$ cat src/rtl/gen_event_source.sv
// ---------------------------------------------------------------------------
// gen_event_source
//   Producer end of the event-trace interface. Each accepted request gets a
//   unique 64-bit id and a 64-bit cycle stamp, and is queued in a small FIFO
//   that drains one event per evt_valid/evt_ready handshake toward the
//   event-export sink.
//
// Parameters
//   DEPTH        FIFO entries (power of two, 2..16)
//   ID_BASE      first id handed out after reset (0 means "no parent")
//   DROP_ON_FULL 0: stall the requester while full; 1: discard and count
//
// Ports
//   clock       in   sole clock, rising edge
//   reset_n     in   synchronous active-low reset
//   req_valid   in   event request
//   req_ready   out  request can be taken this cycle
//   req_parent  in   parent event id (0 = root)
//   req_data    in   event payload
//   req_id      out  id the current request receives if accepted
//   evt_valid   out  event present on the sink bus
//   evt_ready   in   sink consumes the event
//   evt_id      out  event id
//   evt_parent  out  parent id
//   evt_cycle   out  cycle stamp
//   evt_data    out  payload
//   drop_count  out  saturating count of discarded requests
//   occupancy   out  FIFO fill level
// ---------------------------------------------------------------------------

// Protocol checker: fill level bound and output stability under backpressure.
module gen_event_source_chk #(
  parameter int unsigned     PW      = 3,
  parameter logic [PW-1:0]   DEPTH_W = PW'(4)
) (
  input logic          clock,
  input logic          reset_n,
  input logic          evt_valid,
  input logic          evt_ready,
  input logic [63:0]   evt_id,
  input logic [63:0]   evt_data,
  input logic [PW-1:0] occupancy
);

  a_occ_bound: assert property (@(posedge clock) disable iff (!reset_n)
    occupancy <= DEPTH_W);

  a_evt_hold: assert property (@(posedge clock) disable iff (!reset_n)
    (evt_valid && !evt_ready) |=> (evt_valid && $stable(evt_id) && $stable(evt_data)));

endmodule

module gen_event_source #(
  parameter int unsigned DEPTH        = 4,
  parameter logic [63:0] ID_BASE      = 64'd1,
  parameter bit          DROP_ON_FULL = 1'b0
) (
  input  logic                     clock,
  input  logic                     reset_n,
  input  logic                     req_valid,
  output logic                     req_ready,
  input  logic [63:0]              req_parent,
  input  logic [63:0]              req_data,
  output logic [63:0]              req_id,
  output logic                     evt_valid,
  input  logic                     evt_ready,
  output logic [63:0]              evt_id,
  output logic [63:0]              evt_parent,
  output logic [63:0]              evt_cycle,
  output logic [63:0]              evt_data,
  output logic [31:0]              drop_count,
  output logic [$clog2(DEPTH):0]   occupancy
);

  localparam int unsigned AW = $clog2(DEPTH);
  localparam int unsigned PW = AW + 1;
  localparam logic [PW-1:0] PTR_ONE = PW'(1'b1);

  typedef struct packed {
    logic [63:0] id;
    logic [63:0] parent;
    logic [63:0] cycle;
    logic [63:0] data;
  } entry_t;

  localparam entry_t ENTRY_ZERO = '{id: 64'd0, parent: 64'd0, cycle: 64'd0, data: 64'd0};

  // Full when the wrap bits differ and the index bits match.
  function automatic logic ptr_full(input logic [PW-1:0] wr, input logic [PW-1:0] rd);
    ptr_full = (wr[PW-1] != rd[PW-1]) && (wr[PW-2:0] == rd[PW-2:0]);
  endfunction

  // Increment that sticks at all-ones instead of wrapping.
  function automatic logic [31:0] sat_inc32(input logic [31:0] v);
    if (v == 32'hFFFF_FFFF) begin
      sat_inc32 = v;
    end else begin
      sat_inc32 = v + 32'd1;
    end
  endfunction

  logic [63:0]   cycle_q,   cycle_d;
  logic [63:0]   next_id_q, next_id_d;
  logic [31:0]   drop_q,    drop_d;
  logic [PW-1:0] wr_ptr_q,  wr_ptr_d;
  logic [PW-1:0] rd_ptr_q,  rd_ptr_d;
  entry_t        mem_q [DEPTH];

  logic   full_s;
  logic   empty_s;
  logic   push_s;
  logic   pop_s;
  logic   drop_s;
  entry_t head_s;

  // Handshake qualification: readiness, push, pop and drop decisions.
  always_comb begin
    full_s  = ptr_full(wr_ptr_q, rd_ptr_q);
    empty_s = (wr_ptr_q == rd_ptr_q);
    if (!reset_n) begin
      req_ready = 1'b0;
    end else if (DROP_ON_FULL) begin
      req_ready = 1'b1;
    end else begin
      // A pop in the same cycle does not open a slot for the requester.
      req_ready = !full_s;
    end
    push_s = req_valid && req_ready && !full_s;
    // Only reachable in drop mode: accepted while full, so it is discarded.
    drop_s = req_valid && req_ready && full_s;
    pop_s  = reset_n && !empty_s && evt_ready;
  end

  // Next-state values for counters and pointers.
  always_comb begin
    cycle_d = cycle_q + 64'd1;
    if (push_s) begin
      next_id_d = next_id_q + 64'd1;
      wr_ptr_d  = wr_ptr_q + PTR_ONE;
    end else begin
      next_id_d = next_id_q;
      wr_ptr_d  = wr_ptr_q;
    end
    if (pop_s) begin
      rd_ptr_d = rd_ptr_q + PTR_ONE;
    end else begin
      rd_ptr_d = rd_ptr_q;
    end
    if (drop_s) begin
      drop_d = sat_inc32(drop_q);
    end else begin
      drop_d = drop_q;
    end
  end

  // Control state registers with synchronous active-low reset.
  always_ff @(posedge clock) begin
    if (!reset_n) begin
      cycle_q   <= 64'd0;
      next_id_q <= ID_BASE;
      drop_q    <= 32'd0;
      wr_ptr_q  <= '0;
      rd_ptr_q  <= '0;
    end else begin
      cycle_q   <= cycle_d;
      next_id_q <= next_id_d;
      drop_q    <= drop_d;
      wr_ptr_q  <= wr_ptr_d;
      rd_ptr_q  <= rd_ptr_d;
    end
  end

  // FIFO storage; contents are don't-care while empty since outputs are gated.
  always_ff @(posedge clock) begin
    if (push_s) begin
      mem_q[wr_ptr_q[AW-1:0]] <= '{id:     next_id_q,
                                   parent: req_parent,
                                   cycle:  cycle_q,
                                   data:   req_data};
    end
  end

  // Sink-side view of the FIFO head, forced to zero while empty.
  always_comb begin
    head_s = mem_q[rd_ptr_q[AW-1:0]];
    if (empty_s) begin
      head_s = ENTRY_ZERO;
    end else begin
      head_s = mem_q[rd_ptr_q[AW-1:0]];
    end
  end

  assign req_id     = next_id_q;
  assign evt_valid  = !empty_s;
  assign evt_id     = head_s.id;
  assign evt_parent = head_s.parent;
  assign evt_cycle  = head_s.cycle;
  assign evt_data   = head_s.data;
  assign drop_count = drop_q;
  assign occupancy  = wr_ptr_q - rd_ptr_q;

  gen_event_source_chk #(
    .PW      (PW),
    .DEPTH_W (PW'(DEPTH))
  ) u_chk (
    .clock     (clock),
    .reset_n   (reset_n),
    .evt_valid (evt_valid),
    .evt_ready (evt_ready),
    .evt_id    (evt_id),
    .evt_data  (evt_data),
    .occupancy (occupancy)
  );

endmodule

$ cat config.mk
export PLATFORM = ihp-sg13g2
export DESIGN_NAME = gen_event_source
export DESIGN_NICKNAME = d
export VERILOG_FILES = /design/src/rtl/gen_event_source.sv
export SDC_FILE = /design/constraint.sdc
export NUM_CORES = 1
export LEC_CHECK = 0
export BUFFER_PORTS_ARGS = -buffer_cell sg13g2_buf_2
export CAP_MARGIN = 0
export CORE_AREA = 30 30 464 467
export CTS_CLUSTER_DIAMETER = 60
export DETAILED_ROUTE_END_ITERATION = 10
export DIE_AREA = 0 0 494 497
export GPL_TIMING_DRIVEN = 0
export PLACE_DENSITY_LB_ADDON = 0.2
export SLEW_MARGIN = 0
export SYNTH_ARGS = -nofsm -noshare
export SYNTH_HDL_FRONTEND = slang
export SYNTH_SLANG_ARGS = --single-unit
$ cat constraint.sdc
create_clock -name clock -period 3.7 [get_ports clock]
set_input_delay 0.185 -clock clock [delete_from_list [all_inputs] [get_ports clock]]
set_output_delay 0.185 -clock clock [all_outputs]
set_load 0.05 [all_outputs]
==> impl_metrics.ini, run 1 <==
[logic_synthesis]
synth_top_area_share_pct = 57.2
yosysMostFrequentCell = dfrbpq_1
ys_ff_latch = 1160
ys_warn_count = 1
netlist_instances = 3813
yosys.area.top_type = dfrbpq_1
ys_types = 33
synth_mux_area_share_pct = 28.5
synth_comb_area_leader = multiplexers
synth_area_sq_um = 99300
synth-seq-area-share_pct = 57.2
synth_area_per_cell_sq_um = 26.0
synth_xor_area_share_pct = 0.921
ys.flop_type = dfrbpq_1
synth_compound_area_share_pct = 0.963
synth_simple_gate_area_share_pct = 6.49
synthTopCellsByCount = dfrbpq_1 (1160), mux2_1 (1023), and2_1 (305)
synth_area_leaders = dfrbpq_1 (57%), mux2_1 (19%), mux4_1 (9.8%)

[power_and_ir_drop]
leakage_uw = 4.90
intPower_uw = 29600
p_sw_uw = 6590
p_comb_share_pct = 12.4
ir_worst_vdd_mv = 5.36
power_density_nw_per_um2 = 288
p_sw_share_pct = 18.2
pwr-share-clk_pct = 34.7
p_total_uw = 36200
seq_power_share_pct = 52.8

[clock_tree]
cts_resized = 0
clk_pin_slew_ns = 0.02
h-tree-depth = 5
post_cts.repair.setup_buffers = 0
cts_tree = built
cts.path.max_buffers = 4
numCtsBuffers = 206
insertion_delay_ns = 0.43
clock_sinks = 1160
cts_root_buffer = buf_16

[global_routing]
grt_busiest_layer = Metal2
grt.overflow.total = 0
antenna_found_initial = 0
use_metal2_pct = 25.0
grt_start_max_net_pins = 17
gr-usage-metal4_pct = 0.105
grt_first_pass_wirelength_um = 298000
gr-usage-metal3_pct = 17.4
grt_pass1_vias = 37500
track_usage_pct = 10.5

[status]
violations = max-fanout violations
status = finished with violations

[worst_setup_path]
crit_slowest_cell = nand4_1
path_delay_family = buffers and inverters
path_class = reg2reg
crit_required_ns = 3.99
end_kind = flop
crit_buf_inv = 8
critPathMaxStageDelay_ns = 0.31
path_cells = buf_4 -> buf_1 -> nand3_1 -> nor4_2 -> buf_8 -> buf_1 -> nand4_1 -> buf_4 -> buf_1 -> buf_8 -> buf_1 -> nor3_1 -> mux2_1
worst-path-max-fanout = 8
cp-start-kind = flop
crit_path_frequent_cell = buf_1
arrival_ns = 3.02

[sta]
slew_headroom_pct = 78.8
rsz0062_at_grt = no
hold_viol_final = 0
drv_fanout = 1
finalSetupTns_ns = 0
finClkSkew_ns = 0.0151
hold_slack_ns = 0.197
fin_crit_ns = 2.72
max_clock_freq_mhz = 367
worstMarginPinSlew_ns = 0.533
setup_ws_ns = 0.976
setup_viol = 0
layout_worst_path_cycle_share_pct = 73.6
final-max-slew-violation-count = 0

[route]
drcViolationCount = 0
drt_iter0_drc = 1445
routed_wl_um = 202000
viasPerCell = 5.56
ant_nets = 0
wl_per_cell_um = 33.3
vias = 33800
drt-pass1-iter-count = 4

[floorplan]
core_area_sq_um = 188000
fp-row-count = 115
initial_utilization_pct = 52.7
die_area_sq_um = 246000
ios = 489
fp.dieW_um = 494
die_y_um = 497
taps = 0

[final_layout]
area_growth_pct = 26.8
stdcell_count = 6078
drive_gt1_share_pct = 15.6
nets = 6168
n_antenna_cell = 0

[placement]
dp_hpwl_um = 154000
post-place-cells = 5696
gp_congestion = 0.528
place_ws_ns = 0.802
port_buffers = 456

[hold_path]
min_path_type = in2reg

[run]
cap_violations = 0
-- layout make-up --
| class | count | area [sq um] |
|---|---|---|
| Buffer | 447 | 5580 |
| Clock buffer | 220 | 9810 |
| Clock inverter | 30 | 210 |
| Fill cell | 8216 | 62500 |
| Inverter | 46 | 250 |
| Multi-Input combinational cell | 2158 | 36600 |
| Sequential cell | 1160 | 56800 |
| Tie cell | 1192 | 8650 |
| Timing Repair Buffer | 825 | 7990 |
-- sequential cells by signal (all words and copies together) (netlist names), named ones only --
register  count
cycle_q      64
mem_q      1024
rd_ptr_q      3
req_id       64
wr_ptr_q      3
-- through the flow --
stage               instance area [sq um]  util [%]
floorplan                          108000         -
global placement                   112000      59.5
detailed placement                 114000      60.4
CTS                                126000      66.8
global route                       126000      66.8
finish                             126000      66.8
-- layout by cell type, fill, tap and decap left out, types with 80 or more instances in the layout --
master,count
and2_1,305
buf_16,213
dfrbpq_1,1160
buf_2,529
tiehi,1160
mux4_1,256
nor2_1,127
buf_8,108
nand2_1,80
buf_1,440
dlygate4sd3_1,129
mux2_1,1023
-- routing by layer --
layer	vias to the layer above	wire length [um]	share of wire [%]
Metal4	5	2540	1.3
Metal2	15400	108000	54
Metal1	18100	-	-
Metal3	353	91300	45
Metal5	-	218	0.11
-- final timing paths --
path	from	end	slack [ns]	cells past startpoint
max	req_id[0]	req_id[46]	0.98	13
min	reset_n	req_id[52]	0.20	4
max reg2reg	req_id[0]	req_id[46]	0.98	13
min reg2reg	mem_q[3][100]	mem_q[3][100]	0.28	2
-- cells by family after synthesis --
group | after synthesis
flip-flops | 1160
multiplexers | 1279
AO/OA/AOI/OAI | 105
buffers and inverters | 493
XOR/XNOR | 63
other | 2
AND/OR/NAND/NOR | 711
-- power groups by stage --
| stage | Sequential, uW | Clock (uW) | Combinational, uW |
|---|---|---|---|
| 2_1_floorplan | 19100 | 0 | 3380 |
| 3_3_place_gp | 19200 | 0 | 4280 |
| 3_5_place_dp | 19300 | 0 | 4410 |
| 4_1_cts | 19100 | 12700 | 4530 |
| 5_1_grt | 19200 | 13100 | 4810 |
| 6_report | 19100 | 12600 | 4500 |
-- worst min-delay path, stage by stage --
cell	delay, ns
buf_2	0.07
buf_2	0.12
and2_1	0.09
mux2_1	0.10
-- repair_timing --
item	4_1_cts	5_1_grt
endpoints found under the setup margin	0	0
hold endpoints to repair	517	0
hold buffers	129	0
Power figures use the tool's default switching activity.
==> inputs of run 2 (changes only) <==
--- a/config.mk
+++ b/config.mk
@@ -5,12 +5,13 @@
 export SDC_FILE = /design/constraint.sdc
 export NUM_CORES = 1
 export LEC_CHECK = 0
+export ABC_AREA = 1
 export BUFFER_PORTS_ARGS = -buffer_cell sg13g2_buf_2
 export CAP_MARGIN = 0
-export CORE_AREA = 30 30 464 467
+export CORE_AREA = 30 30 468 471
 export CTS_CLUSTER_DIAMETER = 60
 export DETAILED_ROUTE_END_ITERATION = 10
-export DIE_AREA = 0 0 494 497
+export DIE_AREA = 0 0 498 501
 export GPL_TIMING_DRIVEN = 0
 export PLACE_DENSITY_LB_ADDON = 0.2
 export SLEW_MARGIN = 0
==> constraint.sdc (replaced) <==
create_clock -name clock -period 2.5 [get_ports clock]
set_input_delay 0.125 -clock clock [delete_from_list [all_inputs] [get_ports clock]]
set_output_delay 0.125 -clock clock [all_outputs]
set_load 0.05 [all_outputs]
==> run 2 against run 1 <==
Net effect:
- the flow still finishes with violations (max-fanout violations)
- sequential cell count did not move
- final cell count rose by 53%
- sequential power rose by 44%
- clock-buffer cell count rose by 4
- die area rose by 1.6%
- maximum frequency rose by 9.6%
- synthesized cell count rose by 77%
- hold slack improved by 0.039 ns
- utilization rose by 1.2 points
- critical path type unchanged
==> impl_metrics.ini, run 2 <==
[power_and_ir_drop]
intPower_uw = 41300
power_density_nw_per_um2 = 391
pwr-share-clk_pct = 37.0
leakage_uw = 4.64
p_sw_uw = 9710
seq_power_share_pct = 53.9
p_sw_share_pct = 19.0
p_comb_share_pct = 9.2
ir_worst_vdd_mv = 14.8

[global_routing]
grt_start_max_net_pins = 17
grt.overflow.total = 0
antenna_found_initial = 8
grt_first_pass_wirelength_um = 399000
track_usage_pct = 13.9
grt_pass1_vias = 51800

[hold_path]
min_path_type = in2reg
hold_start = req_valid

[logic_synthesis]
synth_area_leaders = dfrbpq_1 (56%), o21ai_1 (12%), nand2_1 (9.9%)
ys_ff_latch = 1160
netlist_instances = 6752
synth_area_sq_um = 101000
synth-seq-area-share_pct = 56.2
synth_top_area_share_pct = 56.2
synthTopCellsByCount = nand2_1 (1385), o21ai_1 (1290), dfrbpq_1 (1160)
yosys.area.top_type = dfrbpq_1
yosysMostFrequentCell = nand2_1
synth_area_per_cell_sq_um = 15.0
ys_warn_count = 1
ys_types = 35
ys.flop_type = dfrbpq_1

[floorplan]
fp-row-count = 116
taps = 0
die_y_um = 501
die_area_sq_um = 249000
initial_utilization_pct = 52.7
core_area_sq_um = 192000
ios = 489
fp.dieW_um = 498

[placement]
placement.cell_area_sq_um = 117000
place_ws_ns = -1.09
dp_hpwl_um = 215000
gp_congestion = 0.554
port_buffers = 455

[worst_setup_path]
end_kind = flop
r2r_start = cycle_q[0]
path_class = reg2reg
crit_start = cycle_q[0]
arrival_ns = 2.76
worst-path-max-fanout = 5
ff2ff_setup_slack_ns = 0.01
critPathCapture = cycle_q[45]
crit_required_ns = 2.78
cp-start-kind = flop
ff2ff_path_depth = 22
r2r-end = cycle_q[45]

[sta]
slew_headroom_pct = 79.4
drv_fanout = 1
hold_viol_final = 0
worstMarginPinSlew_ns = 0.517
fin_crit_ns = 2.49
setup_viol = 0
setup_ws_ns = 0.0150
rsz0062_at_grt = yes
layout_worst_path_cycle_share_pct = 99.4
final-max-slew-violation-count = 0
max_clock_freq_mhz = 402
finClkSkew_ns = 0.00979

[route]
ant_nets = 0
routed_wl_um = 279000
wl_metal2_um = 136000
drt-pass1-iter-count = 5
viasPerCell = 5.72
drt_iter0_drc = 3614
vias = 53100
wl_metal4_um = 18400
dr_wl_metal3_um = 124000
wl_per_cell_um = 30.1
drcViolationCount = 0

[final_layout]
nets = 9354
final_area_sq_um = 131000
final_common_cell = nand2_1
area_growth_pct = 29.0
drive_gt1_share_pct = 10.2
largest_register_ffs = 1024
final_cell_mix = nand2_1 (1376), o21ai_1 (1290), tiehi (1160), dfrbpq_1 (1152), buf_1 (962)

[clock_tree]
clock_sinks = 1160
h-tree-depth = 5
clk_pin_slew_ns = 0.02
cts_root_buffer = buf_16
insertion_delay_ns = 0.42
numCtsBuffers = 208
cts_tree = built
cts.path.max_buffers = 4

[status]
violations = max-fanout violations
status = finished with violations

[run]
cap_violations = 0
==> run 2: cell count changes after synthesis, sizes merged, moves of 257 or more <==
cell / previous run / this run
mux2: 1023 / 0
inv: 46 / 836
o21ai: 75 / 1290
and2: 305 / 6
a21oi: 29 / 291
nor2: 130 / 419
nand2b: 4 / 261
nand2: 80 / 1401
==> run 2: per-stage QoR <==
stage | setup TNS (ns) | hold slack (ns) | util [%] | total power (uW) | cells
2_1_floorplan | 0 | 0.224 | - | 30400 | 7942
3_3_place_gp | -487.48 | 0.273 | 59.4 | 31700 | 8397
3_5_place_dp | -579.84 | 0.279 | 60.9 | 32000 | 8793
4_1_cts | -0.0662 | 0.121 | 67.5 | 50900 | 9201
5_1_grt | -1.16 | 0.118 | 68.0 | 52200 | 9271
6_report | 0 | 0.235 | 68.0 | 51000 | 9272
==> run 2: worst max-delay path, cell delays in order (launching register included) <==
cell and delay, ns:
dfrbpq_1 0.18, buf_8 0.08, nand2_2 0.06, nor3_2 0.14, nand2_2 0.09, nor3_2 0.14
nand2_2 0.09, nor2_2 0.11, nand2_2 0.09, nor4_2 0.18, nand2_2 0.13, nor2_2 0.10
nand3_1 0.11, buf_4 0.12, inv_8 0.03, nand3_1 0.07, buf_4 0.12, nor2_2 0.10
nand2b_2 0.09, buf_8 0.10, inv_8 0.03, a21oi_2 0.05, nor3_2 0.10
==> run 2: how the worst min path moves through the flow <==
stage | end | slack [ns] | cells past startpoint
after floorplan | mem_q[3][0] | 0.22 | 2
after global placement | mem_q[3][121] | 0.27 | 2
after detailed placement | mem_q[0][172] | 0.28 | 2
after CTS | mem_q[3][165] | 0.12 | 4
after global routing | mem_q[3][38] | 0.12 | 4
final | req_id[36] | 0.24 | 7
==> run 2: power groups by stage <==
stage	Combinational [uW]	Sequential [uW]	Clock [uW]
after floorplan	2930	27500	0
after detailed placement	4350	27600	0
after global routing	5130	27600	19500
final	4670	27500	18900
after global placement	4100	27600	0
after CTS	4550	27400	18900
==> run 2: per-layer routing <==
layer	vias up	part of all wire, %	GRT usage (%)
Metal5	-	0.42	0.0941
Metal4	78	6.6	0.984
Metal3	2123	44	22.4
Metal2	24500	49	33.1
Metal1	26400	-	-
==> run 2: kinds of logic after synthesis <==
kind of cell              count (synthesis)  share of synthesized area, %
DFF                                    1160                          56.2
and+or+nand+nor                        2284                          17.5
buffers and inverters                  1435                          8.91
other                                     2                        0.0143
AOI/OAI and AO/OA                      1841                          17.0
xor gates and xnor gates                 30                         0.430
==> run 2: what timing repair did <==
action	in CTS	in global routing
hold buffers	130	0
setup endpoints to repair	1257	1086
resized for setup	104	108
gates cloned	0	0
pin swaps	13	43
setup buffers	20	73
hold endpoints to repair	515	0
==> run 2: layout make-up <==
class,instances,area [sq um]
Antenna cell,2,10.9
Buffer,588,4640
Clock buffer,224,9900
Clock inverter,34,234
Fill cell,9327,61400
Inverter,836,4600
Multi-Input combinational cell,4155,35600
Sequential cell,1160,56800
Tie cell,1192,8650
Timing Repair Buffer,1081,10000
==> inputs of run 3 (changes only) <==
--- a/config.mk
+++ b/config.mk
@@ -13,6 +13,7 @@
 export DETAILED_ROUTE_END_ITERATION = 10
 export DIE_AREA = 0 0 498 501
 export GPL_TIMING_DRIVEN = 0
+export MAX_ROUTING_LAYER = Metal4
 export PLACE_DENSITY_LB_ADDON = 0.2
 export SLEW_MARGIN = 0
 export SYNTH_ARGS = -nofsm -noshare
==> run 3 against run 2 <==
Net effect:
- the flow still finishes with violations (max-fanout violations)
- total power barely moved
- register-to-register slack is essentially flat
- maximum frequency rose by 0.42%
- sequential cell count did not move
- design area about the same
- hold slack got worse by 0.0094 ns
- clock-buffer cell count unchanged
- utilization about the same
- largest cell class unchanged
==> impl_metrics.ini, run 3 (same netlist as run 2, synthesis figures left out) <==
[status]
status = finished with violations
violations = max-fanout violations

[clock_tree]
numCtsBuffers = 208
insertion_delay_ns = 0.42
cts.path.max_buffers = 4
clock_sinks = 1160
cts_tree = built
h-tree-depth = 5
cts_root_buffer = buf_16
clk_pin_slew_ns = 0.02

[power_and_ir_drop]
power_density_nw_per_um2 = 391
ir_worst_vdd_mv = 14.9
leakage_uw = 4.64
p_total_uw = 51000

[route]
drt_iter0_drc = 3682
routed_wl_um = 279000
dr_wl_metal3_um = 125000
vias = 52900
wl_per_cell_um = 30.1
wl_metal2_um = 137000
drcViolationCount = 0
drt-pass1-iter-count = 5
ant_nets = 0
viasPerCell = 5.71
wl_metal4_um = 17500

[worst_setup_path]
ff2ff_setup_slack_ns = 0.03
crit_required_ns = 2.77
path_class = reg2reg
worst-path-max-fanout = 5
crit_start = cycle_q[0]
arrival_ns = 2.75
r2r-end = cycle_q[37]
end_kind = flop
cp-start-kind = flop
r2r_start = cycle_q[0]
ff2ff_path_depth = 22

[floorplan]
core_area_sq_um = 192000
die_area_sq_um = 249000
die_y_um = 501
taps = 0
initial_utilization_pct = 52.7
fp.dieW_um = 498
fp-row-count = 116
ios = 489

[hold_path]
min_path_type = in2reg
hold_path_depth = 7
holdPathEnd = req_id[36]
hold_start = req_valid

[placement]
place_ws_ns = -1.09
dp_hpwl_um = 215000
gp_congestion = 0.693
port_buffers = 455

[run]
cap_violations = 0

[sta]
finalSetupTns_ns = 0
hold_viol_final = 0
slew_headroom_pct = 79.6
layout_worst_path_cycle_share_pct = 99.0
setup_ws_ns = 0.0254
fin_crit_ns = 2.47
final-max-slew-violation-count = 0
drv_fanout = 1
worstMarginPinSlew_ns = 0.511
setup_viol = 0
finClkSkew_ns = 0.00984
max_clock_freq_mhz = 404
rsz0062_at_grt = yes

[global_routing]
track_usage_pct = 19.2
grt.overflow.total = 0
grt_pass1_vias = 52200
grt_first_pass_wirelength_um = 401000
grt_start_max_net_pins = 17
antenna_found_initial = 7

[final_layout]
fillerInstances = 9329
nets = 9352
drive_gt1_share_pct = 10.1
final_common_cell = nand2_1
final_cell_mix = nand2_1 (1376), o21ai_1 (1290), tiehi (1160), dfrbpq_1 (1150), buf_1 (967)
finish.utilization_pct = 68.0
area_growth_pct = 28.9
largest_register_ffs = 1024
## run 3: cell types whose count changed in the layout (fill, tap and decap cells not counted), sizes merged
cell       delta
buf           -2
antennanp     +2
## run 3: worst max-delay path by stage
stage	to	slack (ns)
finish	cycle_q[37]	0.03
floorplan	req_id[62]	0.34
global route	cycle_q[37]	-0.15
detailed placement	mem_q[2][160]	-1.09
global placement	mem_q[2][156]	-0.89
CTS	cycle_q[61]	-0.07
## run 3: critical path, cell delays in order, from the launching register on
cell and delay [ns]:
dfrbpq_1 0.18, buf_8 0.08, nand2_2 0.06, nor3_2 0.14, nand2_2 0.09, nor3_2 0.14
nand2_2 0.09, nor2_2 0.11, nand2_2 0.09, nor4_2 0.18, nand2_2 0.13, nor2_2 0.10
nand3_1 0.11, buf_4 0.12, inv_8 0.03, nand3_1 0.07, buf_4 0.12, nor2_2 0.11
nand2b_2 0.10, buf_8 0.10, inv_8 0.03, nor2_1 0.04, nor3_1 0.10
## run 3: layout make-up
| type | count | area [sq um] | share of cell area [%] |
|---|---|---|---|
| clock inverter | 34 | 234 | 0.179 |
| antenna | 4 | 21.8 | 0.0167 |
| clock buffer | 224 | 9900 | 7.59 |
| tie | 1192 | 8650 | 6.63 |
| buffer | 586 | 4620 | 3.54 |
| multi-input combinational | 4155 | 35600 | 27.3 |
| inverter | 836 | 4600 | 3.53 |
| timing repair buffer | 1081 | 9990 | 7.66 |
| sequential | 1160 | 56800 | 43.6 |
## run 3: timing repair
action / 4_1_cts / 5_1_grt
endpoints found under the hold margin: 515 / 0
endpoints found under the setup margin: 1257 / 1059
setup buffers: 20 / 73
pin swaps: 13 / 45
hold buffers: 130 / 0
gates cloned: 0 / 0
resized for setup: 104 / 93
## run 3: stage by stage
| step | cell area (sq um) | hold slack [ns] | cells |
|---|---|---|---|
| 3_3_place_gp | 114000 | 0.273 | 8397 |
| 3_5_place_dp | 117000 | 0.279 | 8793 |
| 4_1_cts | 130000 | 0.121 | 9201 |
| 6_report | 130000 | 0.226 | 9272 |
| 5_1_grt | 130000 | 0.135 | 9272 |
| 2_1_floorplan | 110000 | 0.224 | 7942 |
## run 3: power by group
group	switching, uW	internal (uW)	total [uW]
Clock	6130	12700	18900
Sequential	490	27000	27500
Combinational	3100	1560	4660
## run 3: metal layers
metal	part of all wire (%)	GRT usage, %	vias up
Metal2	49	33.4	24500
Metal5	0	-	-
Metal4	6.3	0.763	0
Metal1	-	-	26400
Metal3	45	22.5	2038
